<file path="config.mk">
export PLATFORM = asap7
export DESIGN_NAME = output_port_map
export DESIGN_NICKNAME = d
export VERILOG_FILES = /design/src/rtl/output_map_pkg.sv /design/src/rtl/output_port_map_pwm_timebase.sv /design/src/rtl/output_port_map.sv
export SDC_FILE = /design/constraint.sdc
export NUM_CORES = 1
export LEC_CHECK = 0
export ABC_AREA = 1
export BUFFER_PORTS_ARGS = -buffer_cell BUFx2_ASAP7_75t_R
export CAP_MARGIN = 20
export CORE_UTILIZATION = 60
export CORNER = TC
export CTS_CLUSTER_SIZE = 14
export DETAILED_ROUTE_END_ITERATION = 7
export PLACE_DENSITY = 0.85
export SYNTH_ARGS = -nofsm -noshare
export SYNTH_HDL_FRONTEND = slang
export SYNTH_SLANG_ARGS = --single-unit
</file>
<file path="constraint.sdc">
# times in ps, capacitances in fF
create_clock -name clk -period 620 [get_ports clk]
set_input_delay 186 -clock clk [delete_from_list [all_inputs] [get_ports clk]]
set_output_delay 186 -clock clk [all_outputs]
set_load 1 [all_outputs]
</file>
<file path="src/rtl/output_map_pkg.sv">
// Shared definitions for the memory-mapped output port block: register map,
// access-size encoding and byte-lane helpers.
package output_map_pkg;

   // Per-channel register offsets inside the 16-byte channel window
   localparam logic [3:0]  OFS_DATA      = 4'h0;
   localparam logic [3:0]  OFS_SET       = 4'h4;
   localparam logic [3:0]  OFS_CLR       = 4'h8;
   localparam logic [3:0]  OFS_DUTY      = 4'hC;

   // Shared prescaler register, above the largest possible channel window
   localparam logic [31:0] ADDR_PRESCALE = 32'h0000_0100;

   // PWM counter runs 0..PWM_MAX, so a duty of 255 is never reached by the
   // counter and therefore means "always on"
   localparam logic [7:0]  PWM_MAX       = 8'd254;
   localparam logic [7:0]  DUTY_RST      = 8'hFF;

   typedef enum logic [1:0] {
      SZ_BYTE = 2'd0,
      SZ_HALF = 2'd1,
      SZ_WORD = 2'd2,
      SZ_RSVD = 2'd3
   } size_e;

   // Byte-lane enables for an access; misaligned or reserved accesses
   // produce an all-zero mask so the write is dropped entirely
   function automatic logic [3:0] lane_mask(input size_e size, input logic [1:0] ofs);
      logic [3:0] m;
      m = 4'b0000;
      case (size)
         SZ_BYTE: m = 4'b0001 << ofs;
         SZ_HALF: if (!ofs[0]) m = ofs[1] ? 4'b1100 : 4'b0011;
         SZ_WORD: if (ofs == 2'b00) m = 4'b1111;
         default: m = 4'b0000;
      endcase
      return m;
   endfunction

   // Expand byte-lane enables into a 32-bit bit mask
   function automatic logic [31:0] lane_bits(input logic [3:0] lanes);
      return {{8{lanes[3]}}, {8{lanes[2]}}, {8{lanes[1]}}, {8{lanes[0]}}};
   endfunction

endpackage

</file>
<file path="src/rtl/output_port_map_pwm_timebase.sv">
// Shared PWM timebase: programmable 16-bit prescaler that issues a one-cycle
// tick every PRESCALE+1 cycles, and an 8-bit PWM counter advanced by the tick.
module pwm_timebase
   import output_map_pkg::*;
(
   input  logic        i_clk,
   input  logic        i_rst_n,
   input  logic        i_ps_we,
   input  logic [15:0] i_ps_wdata,
   output logic [15:0] o_prescale,
   output logic [7:0]  o_pwm_cnt
);

   logic [15:0] r_prescale;
   logic [15:0] r_ps_cnt;
   logic [7:0]  r_pwm_cnt;
   logic        w_tick;

   // A PRESCALE write restarts the prescaler, so no tick is issued on that
   // edge and the PWM counter holds its value
   assign w_tick = (r_ps_cnt == r_prescale) && !i_ps_we;

   // Prescale register and prescaler count
   always_ff @(posedge i_clk or negedge i_rst_n) begin
      if (!i_rst_n) begin
         r_prescale <= '0;
         r_ps_cnt   <= '0;
      end else if (i_ps_we) begin
         r_prescale <= i_ps_wdata;
         r_ps_cnt   <= '0;
      end else if (w_tick) begin
         r_ps_cnt   <= '0;
      end else begin
         r_ps_cnt   <= r_ps_cnt + 16'd1;
      end
   end

   // PWM counter: 0..PWM_MAX then wrap, one step per tick
   always_ff @(posedge i_clk or negedge i_rst_n) begin
      if (!i_rst_n) begin
         r_pwm_cnt <= '0;
      end else if (w_tick) begin
         r_pwm_cnt <= (r_pwm_cnt >= PWM_MAX) ? 8'd0 : r_pwm_cnt + 8'd1;
      end
   end

   assign o_prescale = r_prescale;
   assign o_pwm_cnt  = r_pwm_cnt;

endmodule

</file>
<file path="src/rtl/output_port_map.sv">
// Memory-mapped output port: NUM_CHANNELS registers of WIDTH bits with
// set/clear aliases, byte-lane writes, read-back and per-channel PWM dimming
// from a shared timebase. The pin outputs are registered once more.
module output_port_map
   import output_map_pkg::*;
#(
   parameter int NUM_CHANNELS = 4,
   parameter int WIDTH        = 8
) (
   input  logic                          clk,
   input  logic                          rst_n,
   input  logic [31:0]                   output_address,
   input  logic [31:0]                   output_in,
   input  logic [1:0]                    output_size,
   input  logic                          output_write_enable,
   output logic [31:0]                   output_out,
   output logic [NUM_CHANNELS*WIDTH-1:0] led
);

   // DATA bits at or above WIDTH are never stored
   localparam logic [31:0] DATA_MASK = 32'hFFFF_FFFF >> (32 - WIDTH);

   logic [3:0]  w_lanes;
   logic [31:0] w_bits;
   logic        w_wr;
   logic [3:0]  w_ofs;
   logic        w_ps_sel;
   logic        w_ps_we;
   logic [15:0] w_ps_wdata;
   logic [15:0] w_prescale;
   logic [7:0]  w_pwm_cnt;

   logic [31:0]      r_data [NUM_CHANNELS];
   logic [7:0]       r_duty [NUM_CHANNELS];
   logic [WIDTH-1:0] r_led  [NUM_CHANNELS];

   // ---------------------------------------------------------------------
   // Access decode
   // ---------------------------------------------------------------------
   assign w_lanes  = lane_mask(size_e'(output_size), output_address[1:0]);
   assign w_bits   = lane_bits(w_lanes);
   assign w_wr     = output_write_enable && (w_lanes != 4'b0000);
   assign w_ofs    = {output_address[3:2], 2'b00};
   assign w_ps_sel = (output_address[31:2] == ADDR_PRESCALE[31:2]);

   // PRESCALE is 16 bits wide; a write touching only its upper lanes is
   // not a PRESCALE write and must not restart the prescaler
   assign w_ps_we    = w_wr && w_ps_sel && (w_lanes[1:0] != 2'b00);
   assign w_ps_wdata = (w_prescale & ~w_bits[15:0]) | (output_in[15:0] & w_bits[15:0]);

   pwm_timebase u_timebase (
      .i_clk      (clk),
      .i_rst_n    (rst_n),
      .i_ps_we    (w_ps_we),
      .i_ps_wdata (w_ps_wdata),
      .o_prescale (w_prescale),
      .o_pwm_cnt  (w_pwm_cnt)
   );

   // ---------------------------------------------------------------------
   // Per-channel registers and pin pipeline
   // ---------------------------------------------------------------------
   for (genvar c = 0; c < NUM_CHANNELS; c++) begin : g_ch
      logic        w_hit;
      logic [31:0] w_data_nxt;
      logic        w_pwm_on;

      assign w_hit    = w_wr && (output_address[31:4] == 28'(c));
      assign w_pwm_on = (w_pwm_cnt < r_duty[c]);

      // Next DATA value for the addressed alias, restricted to enabled lanes
      always_comb begin
         w_data_nxt = r_data[c];
         case (w_ofs)
            OFS_DATA: w_data_nxt = (r_data[c] & ~w_bits) | (output_in & w_bits);
            OFS_SET:  w_data_nxt = r_data[c] | (output_in & w_bits);
            OFS_CLR:  w_data_nxt = r_data[c] & ~(output_in & w_bits);
            default:  w_data_nxt = r_data[c];
         endcase
      end

      // DATA and DUTY registers; DUTY lives in lane 0 only
      always_ff @(posedge clk or negedge rst_n) begin
         if (!rst_n) begin
            r_data[c] <= '0;
            r_duty[c] <= DUTY_RST;
         end else if (w_hit) begin
            if (w_ofs == OFS_DUTY) begin
               if (w_lanes[0]) r_duty[c] <= output_in[7:0];
            end else begin
               r_data[c] <= w_data_nxt & DATA_MASK;
            end
         end
      end

      // Pin register: gated DATA, one cycle behind the register write
      always_ff @(posedge clk or negedge rst_n) begin
         if (!rst_n) begin
            r_led[c] <= '0;
         end else begin
            r_led[c] <= r_data[c][WIDTH-1:0] & {WIDTH{w_pwm_on}};
         end
      end

      assign led[c*WIDTH +: WIDTH] = r_led[c];
   end

   // ---------------------------------------------------------------------
   // Read-back mux; unmapped addresses read as zero
   // ---------------------------------------------------------------------
   // Combinational read of the register selected by the word address
   always_comb begin
      output_out = '0;
      if (w_ps_sel) output_out = {16'h0000, w_prescale};
      for (int c = 0; c < NUM_CHANNELS; c++) begin
         if (output_address[31:4] == 28'(c)) begin
            if (w_ofs == OFS_DUTY) output_out = {24'h000000, r_duty[c]};
            else                   output_out = r_data[c];
         end
      end
   end

endmodule

</file>
### Word-level counts from Yosys, hierarchy flattened

Index checks and enable logic that the tools add are counted.
Widths: inputs -> output; s select.

* input port bits: 69
* output and inout port bits: 64
* register bits: 136
* word-level logic and storage cells: 105

* reductions and logical operators: 24
* eq/ne operators: 10
* shift-type cells: 1
* $add $sub $neg: 2
* multiplexer cells: 20
* bitwise gates (word level): 28
* order comparisons: 5

Operator list (number)
* $mux 32: 4
* $and 8x8->8: 13
* $pmux 8 s3: 4
* $or 8x8->8: 8
* $eq 28x2->1 const B: 2
* $mux 16: 3
* $mux 8: 5
* $and 16x16->16: 2
* $lt 8x8->1: 4
* $eq 30x7->1 const B: 1
* $eq 28x1->1 const B: 1
* $logic_not 28->1: 1
* $reduce_and 3->1: 8
* $add 16x1->16 const B: 1
* $eq 16x16->1: 1
* $not 16->16: 1
* $not 8->8: 2
* $or 16x16->16: 1
* $mux 4: 3
* $pmux 4 s3: 1
* $add 8x1->8 const B: 1
* $ge 8x8->1 const B: 1
* $logic_and 1x1->1: 8
* $eq 2x2->1 const B: 3
* 9 further kinds: 11

### Logic depth before layout (Yosys ltp)

Gate-level depths: netlist of run 1.

* depth in word-level cells: 11
* gate-level depth with buffers: 14
* mapped depth without buffers: 12

### Modules after synthesis

From an unflattened synthesis of run 1, not the netlist that was laid out.

* cell total of the unflattened synthesis: 1097
* area, all modules: 142.753 µm²

By module, submodules not included
* output_port_map: seq. area each 36.392 µm², area an instance 103.387 µm², instances 1, cells each 822
* pwm_timebase: seq. area each 15.163 µm², area an instance 39.366 µm², instances 1, cells each 275

### Least setup slack after synthesis of run 1

OpenSTA, ideal clock, no wires.

* path type: input port to output port
* start: input port output_address[10]
* end: output port output_out[0]
* setup slack: 48.4 ps
* cell stages on the path: 8
* arrival: 385.6 ps
* required time: 434.0 ps
* path buffers: 0
* cell sequence: NOR2x1 NAND2x1 NOR3x2 NAND3x2 NOR2x1 AND2x2 NAND2x1 OAI21x1

* cells in the longest elaborated chain, start to end: 6
* elaborated cells between the ends (all ways): 10
* classes of those cells: eq/ne (4); mux (5); reduce/logical (1)

Ends and longest elaborated chain
* start: declaration: line output_port_map.sv:12 `input logic [31:0] output_address,`
* $eq 30x7->1: line output_port_map.sv:44 `assign w_ps_sel = (output_address[31:2] == ADDR_PRESCALE[31:2]);`
* $mux 16: line output_port_map.sv:114 `if (w_ps_sel) output_out = {16'h0000, w_prescale};`
* $mux 32 (3 in a row): line output_port_map.sv:116 `if (output_address[31:4] == 28'(c)) begin`
* $mux 32 *: line output_port_map.sv:116
* end: declaration: line output_port_map.sv:16 `output logic [31:0] output_out,`

Every way passes the cells marked *; elsewhere a longest branch is shown, timed or not.

### Worst setup path after layout of run 1

* start: input port output_address[3]
* end: output port output_out[2]

* cells in the longest elaborated chain, start to end: 6
* elaborated cells between the ends (all ways): 11
* classes of those cells: eq/ne (2); mux (9)

Ends and longest elaborated chain (line)
* $eq 30x7->1 / $eq 2x2->1 (equally long branches): output_port_map.sv:44, output_port_map.sv:117
* $mux 16 / $mux 8 (equally long branches): output_port_map.sv:114, output_port_map.sv:117
* $mux 32 (3 in a row): output_port_map.sv:116
* $mux 32 *: output_port_map.sv:116

Marked as above.

==> flow_summary.json, run 1 <==
{
  "status": "complete, no violations",
  "r2r_end": "u_timebase.r_ps_cnt[12]",
  "remaining_drc_errors": 0,
  "synth_cells": 1044,
  "n_antenna_cell": 0,
  "grt_start_max_net_pins": 77,
  "tightestPinTransition_ps": 173.8,
  "cpPeakStageDelay_ps": 32,
  "drv_slew": 0,
  "yosysWarnings": 1,
  "path_max_fanout": 9,
  "mostFrequentLayoutCells": "NAND2x1 (194), INVx1 (156), DFFASRHQNx1 (136), TIEHIx1 (136), OAI21x1 (118)",
  "num-nets-final": 1343,
  "grt_usage_pct": 12.08,
  "path_cells": "BUFx2, NOR2x2, INVx2, NOR2x1, NAND2x1, NOR2x2, NAND2x2, OAI22x1, NOR2x1, OAI21x1, BUFx2",
  "hp-class": "reg -> reg",
  "via_per_inst": 7.064,
  "dp_slack_ps": 10.79,
  "cts.sinks": 136,
  "syn_area_sq_um": 137.8,
  "clock_path_buffers": 2,
  "leakagePower_nw": 132.2,
  "fp-row-count": 55,
  "numPortBuffers": 100,
  "route.m4.wl_um": 357,
  "critical_path_class": "in -> out",
  "layout_commonest_cell": "NAND2x1",
  "setup_viol": 0,
  "cp_slowest_cell": "NAND2x2",
  "seq_area_frac_synth_pct": 37.41,
  "die_h_um": 17.16,
  "r2r-start": "u_timebase.r_ps_cnt[0]",
  "dr_total_vias": 9861,
  "reg2reg_depth": 8,
  "setup_tns_ps": 0,
  "powerDensity_nw_per_um2": 3139,
  "clock_latency_ps": 85,
  "cap_viol_max_count": 0,
  "areaGrowthSynthToFinish_pct": 14.13,
  "hold_viol": 0,
  "io_pins": 133,
  "route.m3.wl_mm": 1.516,
  "synth_cell_types": 40,
  "period_share_pct": 97.47,
  "grt_pass1_wl_mm": 4.555,
  "worstPathArrival_ps": 418,
  "gp_congestion": 0.6114,
  "r2r_slack_ps": 290,
  "wl_m2_um": 972,
  "ctsRootBufferMaster": "BUFx4",
  "initial_core_util_pct": 61.38,
  "relSlewSlack_pct": 45.67,
  "die_width_um": 17.16,
  "min_to": "r_duty[25]",
  "vdd_drop_max_uv": 1562,
  "drive_gt1_share_pct": 21.31,
  "cts_made_buffers": 17,
  "grt_overflow_total": 0,
  "avgSynthCellArea_sq_um": 0.1320,
  "required_ps": 434,
  "cts_tree": "done",
  "fin_skew_ps": 5.159,
  "h-tree-depth": 4,
  "endpoint_kind": "primary output",
  "fp.coreArea_sq_um": 224.5,
  "drt_iter0_markers": 213,
  "post-dp-hpwl_mm": 2.266,
  "total_power_mw": 0.4938,
  "worstHoldPathCells": 1,
  "startpoint_type": "primary input",
  "wl_per_cell_um": 2.105,
  "totalWireLength_mm": 2.939,
  "grt_pass1_vias": 8821,
  "period_minus_slack_ps": 604.3,
  "die_area_sq_um": 294.3,
  "drtAntennaViolNets": 0,
  "synth-seq-cells": 136,
  "clkTransAtPathRegs_ps": 16,
  "setup_ws_ps": 15.68,
  "max_freq_ghz": 1.655,
  "rsz0062_at_grt": "no",
  "hold_path.startpoint": "r_duty[25]",
  "drt_pass1_iterations": 4,
  "cts_hold_buf": 0,
  "final.fill_count": 1169
}
[where the power goes]
group          leakage (nW)  total (mW)  switching [mW]  internal [mW]
Combinational           102      0.0503          0.0354         0.0148
Sequential             22.9       0.174    0.0000000752          0.174
Clock                  7.67       0.269           0.110          0.159
[worst max-delay path: cells and delay by family]
family | cells | cell delay (ps)
and+or+nand+nor | 6 | 130
AOI/OAI and AO/OA | 2 | 31
buffers and inverters | 3 | 66
[metal layers]
layer	GRT usage, %	part of all wire (%)
M2	28.12	33
M3	24.80	52
M4	3.004	12
M5	3.093	3.2
M6	0	0
M7	0	0
[how the worst max path moves through the flow]
stage               slack [ps]             to               start
floorplan                   48  output_out[0]  output_address[10]
global placement            10  output_out[6]   output_address[3]
detailed placement          11  output_out[6]   output_address[3]
CTS                         11  output_out[6]   output_address[3]
global route                 8  output_out[7]  output_address[30]
finish                      16  output_out[2]   output_address[3]
[flip-flops by register name (all words and copies together), names as in the netlist]
| name | count |
|---|---|
| u_timebase.o_prescale | 16 |
| r_data | 32 |
| u_timebase.r_ps_cnt | 16 |
| u_timebase.o_pwm_cnt | 8 |
| led | 32 |
| r_duty | 32 |
[timing repair]
item	CTS	global route
gates resized for setup	0	1
setup endpoints to repair	0	1
setup buffers	0	0
[area by class of cell]
type | instances | area [sq um] | share of cell area (%)
multi-input combinational | 691 | 74.27 | 47.21
sequential | 136 | 51.55 | 32.77
tie | 152 | 6.648 | 4.227
tap | 110 | 3.208 | 2.039
inverter | 161 | 7.173 | 4.560
timing repair buffer | 115 | 9.156 | 5.821
clock buffer | 24 | 4.636 | 2.947
clock inverter | 7 | 0.6561 | 0.4171
[cells in the mapped netlist (all sizes together)]
master	instances	share of area, %
AND2	32	2.2
AND3	19	1.9
AND4	3	0.22
AND5	2	0.17
AO21	56	3.6
AO22	6	0.57
AOI21	34	2.9
AOI211	8	1.0
AOI22	6	0.63
BUF	54	3.4
DFFASRHQN	136	37
INV	161	5.2
MAJ	4	0.38
NAND2	206	14
NAND3	30	3.7
NOR2	80	5.5
NOR3	8	1.1
OA21	32	2.4
OAI21	118	10
OAI22	6	0.63
OR2	4	0.25
OR3	16	1.0
OR4	3	0.22
TIEHI	1	0.032
TIELO	1	0.032
XNOR2	16	1.9
XOR2	2	0.23
[stage by stage]
| step | utilization (%) | hold slack [ps] | area [sq um] | instances |
|---|---|---|---|---|
| floorplan | - | 54.86 | 144.4 | 1194 |
| global placement | 67.50 | 56.63 | 151.6 | 1364 |
| detailed placement | 67.50 | 57.79 | 151.6 | 1364 |
| CTS | 69.86 | 57.40 | 156.9 | 1395 |
| global route | 70.06 | 58.94 | 157.3 | 1396 |
| finish | 70.06 | 57.35 | 157.3 | 1396 |
[cells by family after synthesis]
group | synth area share (%)
AND/OR/NAND/NOR | 29.77
other | 0.06347
buffers and inverters | 8.643
AO/OA/AOI/OAI | 21.64
XOR/XNOR | 2.095
flip-flops | 37.41
adder cells (fa/ha/maj) | 0.3808
Power figures use the tool's default switching activity.
==> run 2: changes to the inputs <==
--- a/config.mk
+++ b/config.mk
@@ -13,6 +13,7 @@
 export CTS_CLUSTER_SIZE = 14
 export DETAILED_ROUTE_END_ITERATION = 7
 export PLACE_DENSITY = 0.85
+export RECOVER_POWER = 100
 export SYNTH_ARGS = -nofsm -noshare
 export SYNTH_HDL_FRONTEND = slang
 export SYNTH_SLANG_ARGS = --single-unit
==> run 2 against run 1 <==
Wire length rose by 0.24%. Global-route usage did not move. Final cell count did not move. Via count rose by 0.80%. Sequential share of layout area rose by 0.27 points. Count of clock-buffer cells in the layout did not move. Worst setup slack got worse by 2.5 ps.
==> flow_summary.json, run 2 (synthesized netlist as in run 1, its figures left out) <==
{
  "clkTransAtPathRegs_ps": 15,
  "period_share_pct": 97.88,
  "rsz0062_at_grt": "no",
  "grt_usage_pct": 12.08,
  "via_per_inst": 7.120,
  "powerDensity_nw_per_um2": 3155,
  "layout_commonest_cell": "NAND2x1",
  "dp_slack_ps": 10.79,
  "clock_path_buffers": 2,
  "numPortBuffers": 100,
  "critical_path_class": "in -> out",
  "grt_overflow_total": 0,
  "post-dp-hpwl_mm": 2.266,
  "areaGrowthSynthToFinish_pct": 13.21,
  "fp-row-count": 55,
  "setup_viol": 0,
  "required_ps": 434,
  "cts.sinks": 136,
  "n_antenna_cell": 0,
  "vdd_drop_max_uv": 1564,
  "path_max_fanout": 5,
  "wl_per_cell_um": 2.110,
  "remaining_drc_errors": 0,
  "setup_ws_ps": 13.15,
  "initial_core_util_pct": 61.38,
  "startpoint_type": "primary input",
  "die_area_sq_um": 294.3,
  "num-nets-final": 1343,
  "cts_tree": "done",
  "route.m4.wl_um": 354,
  "max_freq_ghz": 1.648,
  "worstPathArrival_ps": 421,
  "period_minus_slack_ps": 606.9,
  "status": "complete, no violations",
  "clock_latency_ps": 86,
  "relSlewSlack_pct": 16.96,
  "cts_made_buffers": 17,
  "route.m3.wl_mm": 1.515,
  "die_width_um": 17.16,
  "tightestPinTransition_ps": 265.7,
  "drive_gt1_share_pct": 20.30,
  "wl_m2_um": 982,
  "postLayoutCoreUtil_pct": 69.49,
  "grt_start_max_net_pins": 77,
  "ctsRootBufferMaster": "BUFx4",
  "hold_viol": 0,
  "drv_slew": 0,
  "total_power_mw": 0.4923,
  "routed.top_layer": "M5",
  "cap_viol_max_count": 0,
  "totalWireLength_mm": 2.946,
  "drt_pass1_iterations": 4,
  "grt_pass1_wl_mm": 4.555,
  "io_pins": 133,
  "fin_skew_ps": 5.548,
  "setup_tns_ps": 0,
  "drtAntennaViolNets": 0,
  "dr_total_vias": 9940,
  "hp-class": "reg -> reg",
  "die_h_um": 17.16,
  "cts_hold_buf": 0,
  "endpoint_kind": "primary output",
  "grt_pass1_vias": 8821,
  "mostFrequentLayoutCells": "NAND2x1 (200), INVx1 (158), DFFASRHQNx1 (136), TIEHIx1 (136), OAI21x1 (118)",
  "drt_iter0_markers": 235,
  "gp_congestion": 0.6114,
  "final.fill_count": 1186,
  "leakagePower_nw": 130.1,
  "fp.coreArea_sq_um": 224.5,
  "cts_setup_buffers": 0,
  "h-tree-depth": 4
}
-- run 2: cell types whose count changed in the layout (fill, tap and decap cells not counted), moves of 5 or more --
cell     before  now
BUFx2       100  108
NOR2x1       71   76
NAND2x2      12    6
NOR2x2        9    4
NAND2x1     194  200
BUFx3        11    6
-- run 2: through the flow --
stage | hold slack (ps) | instances | instance area, sq um
after floorplan | 54.86 | 1194 | 144.4
after global placement | 56.63 | 1364 | 151.6
after detailed placement | 57.79 | 1364 | 151.6
after CTS | 57.40 | 1395 | 156.9
after global routing | 58.94 | 1396 | 156.0
final | 57.16 | 1396 | 156.0
-- run 2: repair_timing --
item | 4_1_cts | 5_1_grt
gates resized for setup | 0 | 1
endpoints found under the hold margin | 0 | 0
endpoints found under the setup margin | 0 | 1
-- run 2: worst paths after layout --
| kind | from | cells after the start | endpoint | slack, ps |
|---|---|---|---|---|
| worst max-delay path | output_address[10] | 10 | output_out[5] | 13 |
| worst min-delay path | r_duty[25] | 1 | r_duty[25] | 57 |
| worst max register to register | u_timebase.r_ps_cnt[0] | 8 | u_timebase.r_ps_cnt[12] | 289 |
| worst min register to register | r_duty[25] | 1 | r_duty[25] | 57 |
| max in group asynchronous | rst_n | 2 | r_duty[31] | 239 |
| min in group asynchronous | rst_n | 1 | u_timebase.o_prescale[12] | 121 |
-- run 2: worst max-delay path, cell delays in order --
cell	delay [ps]
BUFx2	14
NOR2x1	16
NAND2x1	23
NOR3x2	29
NAND3x2	23
BUFx2	30
NOR2x1	34
NOR3x1	28
OAI21x1	14
BUFx2	21
-- run 2: area by class of cell --
class                   count  area [sq um]  area share [%]
repair buffers            115         8.617           5.522
flip-flops and latches    136         51.55           33.04
multi-input cells         691         73.63           47.19
inverters                 161         7.086           4.541
well taps                 110         3.208           2.056
clock buffers              24         4.636           2.971
tie cells                 152         6.648           4.261
clock inverters             7        0.6561          0.4205
-- run 2: metal layers --
layer | vias to the layer above | global-route usage, %
M6 | 0 | 0
M5 | 0 | 3.093
M2 | 5470 | 28.12
M4 | 106 | 3.004
M3 | 748 | 24.80
M7 | - | 0
M1 | 3616 | -
-- run 2: report_power, final --
part	switching (mW)	internal, mW
Clock	0.110	0.159
Combinational	0.0350	0.0138
Sequential	0.0000000756	0.174
Total	0.145	0.347
